--- config.mk ---
export PLATFORM = ihp-sg13g2
export DESIGN_NAME = lsu_mem_initiator
export DESIGN_NICKNAME = d
export VERILOG_FILES = /design/src/rtl/lsu_mem_initiator.sv
export SDC_FILE = /design/constraint.sdc
export NUM_CORES = 1
export LEC_CHECK = 0
export ABC_AREA = 1
export ABC_CLOCK_PERIOD_IN_PS = 1070
export BUFFER_PORTS_ARGS = -buffer_cell sg13g2_buf_2
export CAP_MARGIN = 40
export CORE_MARGIN = 30
export CORE_UTILIZATION = 45
export DETAILED_ROUTE_END_ITERATION = 7
export PLACE_DENSITY_LB_ADDON = 0.1
export SYNTH_ARGS = -nofsm -noshare
export SYNTH_HDL_FRONTEND = slang
export SYNTH_SLANG_ARGS = --single-unit
--- constraint.sdc ---
create_clock -name clk -period 1.07 [get_ports clk]
set_input_delay 0.1605 -clock clk [delete_from_list [all_inputs] [get_ports clk]]
set_output_delay 0.1605 -clock clk [all_outputs]
set_load 0.01 [all_outputs]
--- src/rtl/lsu_mem_initiator.sv ---
// M-stage load/store initiator over a req/ack data-memory handshake.
// Define LSU_TRACE_EN to print a trace line for every acked store.
module lsu_mem_initiator #(
  parameter int TIMEOUT = 255,
  parameter int CNT_W   = 8
) (
  input  logic        clk,
  input  logic        reset,
  input  logic        mem_valid,
  input  logic [2:0]  mem_op,
  input  logic [31:0] addr,
  input  logic [31:0] wdata,
  input  logic [31:0] pc,
  output logic        stall,
  output logic [31:0] rdata,
  output logic        done,
  output logic        exc_adel,
  output logic        exc_ades,
  output logic        bus_err,
  output logic        m_req,
  output logic        m_we,
  output logic [31:0] m_addr,
  output logic [3:0]  m_be,
  output logic [31:0] m_wdata,
  input  logic        m_ack,
  input  logic [31:0] m_rdata
);

  localparam logic [2:0] OP_LW  = 3'b000;
  localparam logic [2:0] OP_LH  = 3'b001;
  localparam logic [2:0] OP_LHU = 3'b010;
  localparam logic [2:0] OP_LB  = 3'b011;
  localparam logic [2:0] OP_LBU = 3'b100;
  localparam logic [2:0] OP_SW  = 3'b101;
  localparam logic [2:0] OP_SH  = 3'b110;
  localparam logic [2:0] OP_SB  = 3'b111;

  typedef enum logic [1:0] {
    IDLE = 2'd0,
    REQ  = 2'd1,
    DONE = 2'd2
  } state_t;

  state_t           state_q, state_d;
  logic [2:0]       op_q;
  logic [1:0]       alo_q;
  logic [31:0]      pc_q;
  logic [CNT_W-1:0] cnt_q;
  logic [31:0]      rdata_q;
  logic             err_q;
  logic             adel_q, ades_q;

  logic is_st, is_word, is_half, misal;
  logic start, ack_hit, tout;

  function automatic logic [3:0] lane_be(
    input logic [2:0] op,
    input logic [1:0] a
  );
    logic [3:0] be;
    be = 4'b0000;
    unique case (op)
      OP_SW:   be = 4'b1111;
      OP_SH:   be = a[1] ? 4'b1100 : 4'b0011;
      OP_SB:   be = 4'b0001 << a;
      default: be = 4'b0000;
    endcase
    return be;
  endfunction

  function automatic logic [31:0] lane_wd(
    input logic [2:0]  op,
    input logic [31:0] d
  );
    logic [31:0] w;
    w = d;
    unique case (op)
      OP_SH:   w = {2{d[15:0]}};
      OP_SB:   w = {4{d[7:0]}};
      default: w = d;
    endcase
    return w;
  endfunction

  function automatic logic [31:0] load_ext(
    input logic [2:0]  op,
    input logic [1:0]  a,
    input logic [31:0] rd
  );
    logic [15:0] h;
    logic [7:0]  b;
    logic [31:0] r;
    h = a[1] ? rd[31:16] : rd[15:0];
    b = rd[{a, 3'b000} +: 8];
    unique case (op)
      OP_LH:   r = {{16{h[15]}}, h};
      OP_LHU:  r = {16'h0000, h};
      OP_LB:   r = {{24{b[7]}}, b};
      OP_LBU:  r = {24'h000000, b};
      OP_LW:   r = rd;
      default: r = 32'h0;
    endcase
    return r;
  endfunction

  assign is_st   = mem_op[2] & |mem_op[1:0];
  assign is_word = (mem_op == OP_LW) | (mem_op == OP_SW);
  assign is_half = (mem_op == OP_LH) | (mem_op == OP_LHU)
                 | (mem_op == OP_SH);
  assign misal   = (is_word & |addr[1:0]) | (is_half & addr[0]);

  always_comb begin
    state_d = state_q;
    start   = 1'b0;
    ack_hit = 1'b0;
    tout    = 1'b0;
    unique case (state_q)
      IDLE: begin
        if (mem_valid && !misal) begin
          start   = 1'b1;
          state_d = REQ;
        end
      end
      REQ: begin
        // ack beats a timeout landing in the same cycle
        if (m_ack) begin
          ack_hit = 1'b1;
          state_d = DONE;
        end else if (cnt_q == CNT_W'(TIMEOUT - 1)) begin
          tout    = 1'b1;
          state_d = DONE;
        end
      end
      DONE:    state_d = IDLE;
      default: state_d = IDLE;
    endcase
  end

  assign stall = (state_q == IDLE && mem_valid && !misal)
               | (state_q == REQ);

  always_ff @(posedge clk or negedge reset) begin
    if (!reset) state_q <= IDLE;
    else        state_q <= state_d;
  end

  always_ff @(posedge clk or negedge reset) begin
    if (!reset) begin
      op_q    <= 3'b000;
      alo_q   <= 2'b00;
      pc_q    <= 32'h0;
      cnt_q   <= '0;
      rdata_q <= 32'h0;
      err_q   <= 1'b0;
      adel_q  <= 1'b0;
      ades_q  <= 1'b0;
      m_req   <= 1'b0;
      m_we    <= 1'b0;
      m_addr  <= 32'h0;
      m_be    <= 4'b0000;
      m_wdata <= 32'h0;
    end else begin
      adel_q <= (state_q == IDLE) & mem_valid & misal & ~is_st;
      ades_q <= (state_q == IDLE) & mem_valid & misal & is_st;
      if (start) begin
        op_q    <= mem_op;
        alo_q   <= addr[1:0];
        pc_q    <= pc;
        cnt_q   <= '0;
        err_q   <= 1'b0;
        rdata_q <= 32'h0;
        m_req   <= 1'b1;
        m_we    <= is_st;
        m_addr  <= {addr[31:2], 2'b00};
        m_be    <= lane_be(mem_op, addr[1:0]);
        m_wdata <= is_st ? lane_wd(mem_op, wdata) : 32'h0;
      end
      if (ack_hit) begin
        m_req   <= 1'b0;
        rdata_q <= load_ext(op_q, alo_q, m_rdata);
      end else if (tout) begin
        m_req   <= 1'b0;
        err_q   <= 1'b1;
        rdata_q <= 32'h0;
      end else if (state_q == REQ) begin
        cnt_q <= cnt_q + 1'b1;
      end
    end
  end

  assign done     = (state_q == DONE);
  assign bus_err  = done & err_q;
  assign rdata    = rdata_q;
  assign exc_adel = adel_q;
  assign exc_ades = ades_q;

`ifdef LSU_TRACE_EN
  logic [31:0] merged;
  assign merged = m_wdata & {{8{m_be[3]}}, {8{m_be[2]}},
                             {8{m_be[1]}}, {8{m_be[0]}}};

  always_ff @(posedge clk) begin
    if (ack_hit && m_we)
      $display("%d@%h: *%h <= %h", $time, pc_q, m_addr, merged);
  end
`else
  logic unused_pc;
  assign unused_pc = ^pc_q;
`endif

endmodule

After elaboration in Yosys (flattened, before gate mapping)
Cells that the tools add are included.
- mux-type cells: 30
- $add $sub $neg: 1
- bitwise gates (word level): 14
- reduce and logical (&&, ||, !) cells: 11
- shift-type cells: 2
- equal/unequal tests: 14
- operators with widths (operator ; number):
    $pmux W32 S5 ; 1
    $mux W32 ; 4
    $pmux W32 S2 ; 1
    $mux W8 ; 4
    $shiftx A32 B6 Y8 ; 1
    $mux W16 ; 1
    $mux W1 ; 13
    $eq A3 B3 Y1 const B ; 4
    $pmux W4 S3 ; 1
    $eq A3 B2 Y1 const B ; 3
    $add A8 B1 Y8 const B ; 1
    $and A1 B1 Y1 ; 8
    $eq A8 B8 Y1 const B ; 1
    $eq A3 B1 Y1 const B ; 2
    $logic_not A3 Y1 ; 2
    $mux W2 ; 3
    $or A1 B1 Y1 ; 5
    $mux W4 ; 1
    $pmux W2 S2 ; 1
    $reduce_or A2 Y1 ; 2
    $shl A1 B2 Y4 const A ; 1
    $logic_and A1 B1 Y1 ; 3
    $ne A3 B3 Y1 const B ; 1
    $reduce_bool A3 Y1 ; 1
    7 further kinds ; 7
- logic and storage cells: 85
- output and inout bits: 107
- input port bits: 135
- register bits: 118

Longest topological paths before layout
Gate-level depths: netlist (run 1).
- depth after elaboration: 13
- depth in mapped cells: 12
- mapped depth without buffers: 10

Worst setup path after synthesis (run 1)
OpenSTA, ideal clock, no wires.
- path type: reg2reg
- from: register alo_q[1]
- to: register rdata_q[22] (netlist: rdata[22])
- cell stages (with the launch flop): 11
- buffers on the path: 3
- required time: 0.948 ns
- setup slack: 0.016 ns
- arrival time: 0.933 ns
- library setup time: 0.122 ns
- clock period less this slack: 1.054 ns
- cell sequence: dfrbpq_1 buf_16 nand2_1 o21ai_1 nand2b_2 nand3b_1 buf_8 nand2_2 buf_8 o21ai_1 nand2_1
- longest elaborated chain between the ends: 3
- elaborated cells between the ends (all ways): 4
- classes of those cells: 1 x shift; 3 x mux
- ends and longest elaborated chain (element ; RTL line ; text):
    start, declared ; 46 ; logic [1:0] alo_q;
    start signal, assigned ; 167 ; alo_q <= addr[1:0];
    $shiftx A32 B6 Y8 / $mux W16 (equally long branches) ; 94, 93 ;
    $pmux W32 S5 * ; 95 ; unique case (op)
    $mux W32 * ; 178 ; if (ack_hit) begin
    end signal, assigned ; 180 ; rdata_q <= load_ext(op_q, alo_q, m_rdata);
    end, declared ; 49 ; logic [31:0] rdata_q;
Mark *: on every way between the ends. The rest lies on a longest branch, timed or not.
A chain may end at the register's enable or synchronous reset.

Final worst setup path (run 1)
- from: register state_q[0]
- to: output stall
- longest elaborated chain between the ends: 4
- elaborated cells between the ends (all ways): 5
- classes of those cells: 1 x eq/ne; 1 x bitwise; 3 x reduce/logical
- ends and longest elaborated chain (element ; RTL line ; text):
    start, declared ; 44 ; state_t state_q, state_d;
    start signal, assigned ; 144 ; else state_q <= state_d;
    $logic_not A2 Y1 ; 139 ; assign stall = (state_q == IDLE && mem_valid && !misal)
    $logic_and A1 B1 Y1 (2 in a row) ; 139 ;
    $or A1 B1 Y1 * ; 140 ; | (state_q == REQ);
    end, declared ; 14 ; output logic stall,
Marks and branches as above.

==> results of run 1 <==
-- synth_stat cells, types with 10 or more instances --
library cell	number
inv_1	28
a22oi_1	16
o21ai_1	62
nor2_1	29
nor3_1	10
buf_1	10
dfrbpq_1	118
buf_2	10
a21oi_1	41
mux2_1	39
nand2b_1	19
nor2b_1	31
nand2_1	132
-- per-stage QoR --
stage	setup slack, ps	area (um2)
after floorplan	15.8	10400
final	-96.5	15700
after CTS	-114	15500
after detailed placement	-181	13100
after global routing	-153	15700
after global placement	-152	13100
-- state kept, by name (all words and copies together), names as in the netlist --
register / count
exc_adel: 1
cnt_q: 8
m_we: 1
exc_ades: 1
m_req: 1
alo_q: 2
state_q: 2
m_addr: 30
err_q: 1
m_be: 4
op_q: 3
m_wdata: 32
rdata: 32
-- cell type report --
cell class	instances	area, um2	area share
clock inverters	10	54.4	0.00347
clock buffers	49	1500	0.0959
tie cells	2	14.5	0.000925
multi-input cells	410	4010	0.256
repair buffers	389	4100	0.261
inverters	36	216	0.0138
flip-flops and latches	118	5790	0.369
-- worst min-delay path, cell delays in order --
cell	delay (ps)
buf_2	60
inv_1	60
o21ai_1	70
-- how the worst max path moves through the flow --
stage                                start                 endpoint  depth (start not counted)
floorplan             alo_q[1]$_DFFE_PN0P_    rdata[22]$_DFFE_PN0P_                         10
global placement                 mem_op[0]  m_wdata[16]$_DFFE_PN0P_                          9
detailed placement               mem_op[0]  m_wdata[16]$_DFFE_PN0P_                         11
CTS                 state_q[1]$_DFFE_PN0P_                    stall                          6
global route        state_q[0]$_DFFE_PN0P_                    stall                          6
finish              state_q[0]$_DFFE_PN0P_                    stall                          7
-- kinds of logic after synthesis --
kind of cell	Yosys count	share of synthesized area
compound gates	128	0.119
buf+inv	69	0.0638
flops	118	0.558
mux	39	0.0684
other cells	1	0.000701
simple gates	243	0.189
-- metal layers --
metal	track usage	vias to the layer above	share of wire
Metal5	0	-	0
Metal2	0.204	2569	0.52
Metal3	0.137	128	0.45
Metal1	-	2917	-
Metal4	0.00362	0	0.032
-- report_power, final --
group | total [W] | switching, W | internal (W)
Clock | 0.00617 | 0.00172 | 0.00445
Combinational | 0.00600 | 0.00289 | 0.00310
Sequential | 0.00906 | 0.000646 | 0.00842
-- repair_timing --
action | 4_1_cts | 5_1_grt
hold buffers | 42 | 0
endpoints found under the hold margin | 42 | 0
setup buffers | 6 | 12
setup endpoints to repair | 75 | 102
resized for setup | 28 | 30
pin swaps | 5 | 6
==> flow_summary.yaml, run 1 <==
timing:
  fin_ws_ps: -96.5
  worst_slew_margin_rel: 0.908
  period_share: 1.09
  rsz0062_at_grt: "yes"
  fanout_violations: 1
  period_needed_ps: 1170
  skew_ps: 6.07
  whs_ps: 18.8
  worst_slew_pin_slew_ps: 232
  setup_viol: 65
  slew_violations: 0
  hold_viol: 0
  fin_setup_tns_ps: -1000
  max_freq_mhz: 857
critical_path:
  worstPathMaxFanout: 2
  regToRegSetupSlack_ps: -50
  crit_chain: "inv_2 > buf_1 > nor2_2 > buf_1 > inv_1 > nand2_2 > buf_8"
  slowest_stage: "dfrbpq_1"
  slowest_delay_ps: 180
  rr_endpoint: "cnt_q[7]$_DFF_PN0_"
  worstRegToRegCells: 11
  path_buf_inv: 5
  crit_top_cell: "buf_1"
  worst_ep_required_time_ps: 910
  crit_type: "reg -> out"
  endpoint_kind: "output port"
  cp.arrival_ps: 1010
  r2r_start: "state_q[0]$_DFFE_PN0P_"
  crit_family: "buffers and inverters"
  startpoint_type: "flip-flop"
hold_path:
  worstHoldEndpoint: "m_wdata[2]$_DFFE_PN0P_"
  holdPathStages: 3
  holdCritStartpoint: "wdata[2]"
  hp-class: "in -> reg"
global_route:
  grt_max_degree: 17
  grt_pass1_wl_um: 42100
  grt_pass1_vias: 5926
  antenna_found_initial: 0
  grt-ovfl-total: 0
  gr-usage-all-layers: 0.0841
run_status:
  status: "finished, violations left"
  violations: "max-fanout violations, negative setup slack"
drt:
  wl_metal3_um: 13000
  first_pass_iters: 4
  wl_um: 29000
  wl_metal2_um: 15000
  first_iter_violations: 317
  via_count: 5614
  ant_nets: 0
  vias_per_cell: 5.54
  dr_wl_metal4_um: 932
  routedWlPerCell_um: 28.6
  drc: 0
power:
  power.density_nw_per_um2: 1350
  power_w: 0.0212
  p_leak_nw: 587
  vdd_drop_max_mv: 19.2
yosys:
  ys_seq_area_frac: 0.558
  yosys-top-cells-area: "dfrbpq_1, nand2_1, mux2_1"
  syn-cell-area_um2: 10400
  synth_largest_area_cell: "dfrbpq_1"
  synth_cells: 598
  synth_top_area_share: 0.558
  yosys_warnings: 1
  ys_ff_latch: 118
  ys.flop_type: "dfrbpq_1"
  syn_area_per_cell_um2: 17.3
  yosysUniqueCellTypes: 30
cts:
  cts.sinks: 118
  htreeDepth: 5
  clock_latency_ps: 370
  clockBufferDepth: 3
  clkTransAtPathRegs_ps: 20
  cts_buffers: 49
  cts_root_buf: "buf_8"
  cts_tree: "done"
layout:
  layout_commonest_cell: "buf_2"
  final_util: 0.686
  diodes: 0
  area_growth_pct: 51.5
  fillerInstances: 1102
  layout.nets: 1141
  final-instance-count-excl-fill: 1014
  drive_above_1_share: 0.366
  final_cell_mix: "buf_2, nand2_1, dfrbpq_1, buf_1, o21ai_1"
place:
  gp_congestion: 0.587
  place_inst: 897
  port_buffers: 207
  dp_hpwl_um: 22700
floorplan:
  die_y_um: 212
  start_util: 0.453
  coreArea_um2: 22900
  die_area_um2: 44800
  die-width_um: 212
  pin_count: 242
  tapCellCount: 0
  rows: 40
flow_run:
  maxCapViolations: 0
Power figures use the tool's default switching activity.
==> inputs of run 2 (changes only) <==
CORE_ASPECT_RATIO = 0.75   (was not set)
CTS_BUF_LIST = sg13g2_buf_4 sg13g2_buf_8   (was not set)
==> run 2 against run 1 <==
The flow still finishes with violations (max-fanout violations, negative setup slack). Flip-flop and latch count is the same. Worst hold slack gained 38 ps. Die area grew 0.42%. Largest power group unchanged. Clock power shrank 20%. Total power shrank 6.6%. Critical endpoint is now rdata[0]$_DFFE_PN0P_. Non-clock buffer count shrank 49. Combinational power shrank 3%. Global-route usage shrank 0.29 points. Highest routed layer is now Metal5. Largest cell class unchanged.
==> flow_summary.yaml, run 2 (same netlist as run 1, synthesis figures left out) <==
run_status:
  status: "finished, violations left"
  violations: "max-fanout violations, negative setup slack"
floorplan:
  die-width_um: 235
  die_y_um: 191
  start_util: 0.461
  die_area_um2: 45000
  tapCellCount: 0
  pin_count: 242
  coreArea_um2: 22500
  rows: 34
drt:
  ant_nets: 0
  drc: 0
  via_count: 5364
  first_iter_violations: 279
  routedWlPerCell_um: 29.3
  first_pass_iters: 5
  wl_um: 28300
  vias_per_cell: 5.56
layout:
  layout_commonest_cell: "buf_2"
  area_growth_pct: 40.9
  design_area_um2: 14600
  final-instance-count-excl-fill: 965
  final_cell_mix: "buf_2, nand2_1, dfrbpq_1, buf_1, buf_8"
  drive_above_1_share: 0.372
  fillerInstances: 1114
  diodes: 0
  layout.nets: 1092
critical_path:
  worst_ep_required_time_ps: 1240
  crit_chain: "inv_2 > and3_2 > nand2_2 > buf_8 > buf_2 > inv_2 > nor2_2 > buf_8 > buf_8 > nand2_1 > nand2_2"
  slowest_stage: "dfrbpq_2"
  rr_endpoint: "rdata[0]$_DFFE_PN0P_"
  worstRegToRegCells: 11
  regToRegSetupSlack_ps: -40
  slowest_delay_ps: 190
  crit_type: "reg -> reg"
  endpoint_kind: "flip-flop"
  cp.arrival_ps: 1280
  r2r_start: "state_q[1]$_DFFE_PN0P_"
  startpoint_type: "flip-flop"
  worstPathMaxFanout: 8
  crit_top_cell: "buf_8"
timing:
  worst_slew_pin_slew_ps: 232
  hold_viol: 0
  skew_ps: 5.62
  fin_setup_tns_ps: -676
  fanout_violations: 1
  period_share: 1.04
  worst_slew_margin_rel: 0.908
  max_freq_mhz: 902
  setup_viol: 33
  period_needed_ps: 1110
  fin_ws_ps: -38.6
  slew_violations: 0
  rsz0062_at_grt: "yes"
global_route:
  grt_pass1_vias: 5700
  grt-ovfl-total: 0
  antenna_found_initial: 0
  gr-usage-all-layers: 0.0812
  grt_max_degree: 17
  grt_pass1_wl_um: 40800
cts:
  clock_latency_ps: 290
  holdBufCountCts: 0
  clockBufferDepth: 3
  cts_buffers: 49
  cts_root_buf: "buf_8"
  clkTransAtPathRegs_ps: 20
  htreeDepth: 5
  cts.sinks: 118
  cts_tree: "done"
place:
  gp_congestion: 0.583
  place_ws_ps: -102
  dp_hpwl_um: 23100
  place_inst: 894
  port_buffers: 207
  place_area_um2: 13000
hold_path:
  hp-class: "in -> reg"
  worstHoldEndpoint: "m_addr[4]$_DFFE_PN0P_"
  holdPathStages: 2
  holdCritStartpoint: "addr[4]"
power:
  vdd_drop_max_mv: 24.9
  p_leak_nw: 611
  power.density_nw_per_um2: 1360
flow_run:
  maxCapViolations: 0
## run 2: area by class of cell
class                           instances  area [um2]  area share
Clock buffer                           49        1160      0.0792
Timing Repair Buffer                  340        3380       0.232
Multi-Input combinational cell        410        3970       0.272
Clock inverter                         10        54.4     0.00373
Sequential cell                       118        5790       0.397
Tie cell                                2        14.5    0.000995
Inverter                               36         223      0.0153
## run 2: critical path: cells and delay by family, from the launching register on
| family | cells | cell delay [ps] |
|---|---|---|
| simple gates | 5 | 370 |
| buf+inv | 6 | 420 |
| flops | 1 | 190 |
## run 2: worst max path at each step
stage | end | start | slack [ps]
4_1_cts | stall | state_q[0]$_DFFE_PN0P_ | -40
3_5_place_dp | m_addr[26]$_DFFE_PN0P_ | mem_op[0] | -100
5_1_grt | stall | state_q[1]$_DFFE_PN0P_ | -80
3_3_place_gp | m_addr[5]$_DFFE_PN0P_ | mem_op[0] | -80
6_report | rdata[0]$_DFFE_PN0P_ | state_q[1]$_DFFE_PN0P_ | -40
2_1_floorplan | rdata[22]$_DFFE_PN0P_ | alo_q[1]$_DFFE_PN0P_ | 20
## run 2: timing repair
action                                  4_1_cts  5_1_grt
gates resized for setup                      18       30
gates cloned                                  0        0
pin swaps                                     3        7
setup buffers                                 5        8
endpoints found under the setup margin       32       98
## run 2: power by group
group / total, W / switching [W] / internal, W
combinational: 0.00584 / 0.00287 / 0.00297
sequential: 0.00906 / 0.000639 / 0.00842
clock: 0.00494 / 0.00157 / 0.00337
total: 0.0198 / 0.00508 / 0.0148
## run 2: through the flow
stage | utilization | power [W] | hold slack, ps
2_1_floorplan | - | 0.0118 | 258
3_3_place_gp | 0.580 | 0.0145 | 277
3_5_place_dp | 0.581 | 0.0147 | 282
4_1_cts | 0.640 | 0.0198 | 31.6
5_1_grt | 0.650 | 0.0208 | 22.6
6_report | 0.650 | 0.0198 | 56.3
## run 2: per-layer routing
layer / track usage / wire length, um / vias to the layer above
Metal1: - / - / 2815
Metal2: 0.192 / 14600 / 2447
Metal3: 0.138 / 13000 / 100
Metal4: 0.000778 / 615 / 2
Metal5: 0 / 20 / -
==> inputs of run 3 (changes only) <==
BUFFER_PORTS_ARGS = -buffer_cell sg13g2_buf_4   (was -buffer_cell sg13g2_buf_2)
CORE_MARGIN = not set   (was 30)
==> run 3 against run 2 <==
Non-clock buffer count grew 21. Worst setup slack lost 2.0 ps. Sequential share of layout area fell by 3.5 points. Largest power group unchanged. The flow still finishes with violations (max-fanout violations, negative setup slack). Critical path depth down 5. Final cell count increased by 2.2%. Combinational power increased by 18%. Clock skew is 0.63 ps higher.
==> flow_summary.yaml, run 3 (same netlist as run 1, synthesis figures left out) <==
place:
  place_ws_ps: -135
  place_inst: 905
  place_area_um2: 14200
  dp_hpwl_um: 20700
  gp_congestion: 0.574
  port_buffers: 207
power:
  vdd_drop_max_mv: 41.5
  p_leak_nw: 562
  power_switching_w: 0.00517
  netSwitchingFraction: 0.246
  pwr-share-clk: 0.234
  seqPwrFrac: 0.436
  internal_power_w: 0.0158
  power_frac_comb: 0.329
  power.density_nw_per_um2: 1310
floorplan:
  tapCellCount: 0
  start_util: 0.461
  pin_count: 242
  coreArea_um2: 22500
  rows: 34
  die-width_um: 210
  die_area_um2: 35000
  die_y_um: 166
drt:
  routedWlPerCell_um: 26.5
  vias_per_cell: 5.45
  first_iter_violations: 234
  first_pass_iters: 4
  wl_um: 26200
  via_count: 5377
  drc: 0
  ant_nets: 0
timing:
  rsz0062_at_grt: "yes"
  max_freq_mhz: 900
  hold_viol: 0
  worst_slew_pin_slew_ps: 230
  worst_slew_margin_rel: 0.908
  period_needed_ps: 1110
  setup_viol: 41
  whs_ps: 60.0
  slew_violations: 0
  fin_ws_ps: -40.6
  period_share: 1.04
  skew_ps: 6.25
  fanout_violations: 1
layout:
  layout.area.seq_um2: 5790
  final_cell_mix: "buf_4, dfrbpq_1, nand2_1, buf_1, buf_8"
  layout.nets: 1113
  fillerInstances: 1014
  design_area_um2: 16000
  multi_input_area_um2: 4040
  diodes: 0
  layout_commonest_cell: "buf_4"
  final-instance-count-excl-fill: 986
  area_growth_pct: 54.7
  drive_above_1_share: 0.382
cts:
  htreeDepth: 5
  cts_buffers: 49
  clkTransAtPathRegs_ps: 30
  cts_tree: "done"
  holdBufCountCts: 0
  clock_latency_ps: 290
  cts.sinks: 118
  cts_root_buf: "buf_8"
  clockBufferDepth: 3
critical_path:
  r2r_start: "state_q[1]$_DFFE_PN0P_"
  worstRegToRegCells: 11
  endpoint_kind: "output port"
  worstPathMaxFanout: 2
  rr_endpoint: "rdata[10]$_DFFE_PN0P_"
  crit_type: "reg -> out"
  cp.arrival_ps: 950
  regToRegSetupSlack_ps: -30
  worst_ep_required_time_ps: 910
  startpoint_type: "flip-flop"
global_route:
  grt_pass1_wl_um: 40000
  grt_pass1_vias: 5890
  grt_max_degree: 17
  grt-ovfl-total: 0
  antenna_found_initial: 0
  gr-usage-all-layers: 0.0986
hold_path:
  holdCritStartpoint: "addr[20]"
  worstHoldEndpoint: "m_addr[20]$_DFFE_PN0P_"
  hp-class: "in -> reg"
  holdPathStages: 2
run_status:
  status: "finished, violations left"
  violations: "max-fanout violations, negative setup slack"
flow_run:
  maxCapViolations: 0
## run 3: cell types whose count changed in the layout (fill, tap and decap cells not counted), sizes merged
| cell | delta |
|---|---|
| buf | +21 |
## run 3: how the worst max path moves through the flow
stage                                  to              startpoint  slack (ps)  cells after the start
floorplan           rdata[22]$_DFFE_PN0P_    alo_q[1]$_DFFE_PN0P_          20                     10
CTS                                 stall  state_q[0]$_DFFE_PN0P_         -50                      6
detailed placement   rdata[4]$_DFFE_PN0P_               mem_op[0]        -140                     13
global placement     rdata[4]$_DFFE_PN0P_               mem_op[0]         -90                     13
global route                        stall  state_q[0]$_DFFE_PN0P_        -110                      6
finish                              stall  state_q[1]$_DFFE_PN0P_         -40                      6
## run 3: area by class of cell
cell class / count / area share
Sequential cell: 118 / 0.361
Timing Repair Buffer: 361 / 0.296
Multi-Input combinational cell: 410 / 0.252
Clock buffer: 49 / 0.0722
Inverter: 36 / 0.0139
Clock inverter: 10 / 0.00340
Tie cell: 2 / 0.000907
## run 3: metal layers
| metal | routed length [um] | track usage | up-vias |
|---|---|---|---|
| Metal2 | 13500 | 0.233 | 2429 |
| Metal1 | - | - | 2848 |
| Metal3 | 12300 | 0.168 | 98 |
| Metal5 | 0 | 0 | - |
| Metal4 | 454 | 0 | 2 |
## run 3: stage by stage
step / utilization / TNS [ps] / power [W]
2_1_floorplan: - / 0 / 0.0118
3_3_place_gp: 0.631 / -5050 / 0.0152
3_5_place_dp: 0.631 / -7120 / 0.0154
4_1_cts: 0.695 / -388 / 0.0206
5_1_grt: 0.713 / -5410 / 0.0220
6_report: 0.713 / -667 / 0.0210
## run 3: power by group through the flow
| stage | logic, W | clock network (W) | registers (W) |
|---|---|---|---|
| finish | 0.00692 | 0.00492 | 0.00916 |
| global route | 0.00746 | 0.00521 | 0.00933 |
| floorplan | 0.00257 | 0 | 0.00927 |
| detailed placement | 0.00618 | 0 | 0.00918 |
| global placement | 0.00607 | 0 | 0.00915 |
| CTS | 0.00647 | 0.00496 | 0.00917 |
## run 3: worst max-delay path: stages, from the launching register on
cell and delay (ps):
dfrbpq_1 170, inv_1 40, and3_2 170, nand2_2 80
buf_8 90, nand2_2 40, buf_8 70
## run 3: what timing repair did
action                                  4_1_cts  5_1_grt
resized for setup                            15       59
pin swaps                                     7       14
setup buffers                                15       13
endpoints found under the setup margin       34      112
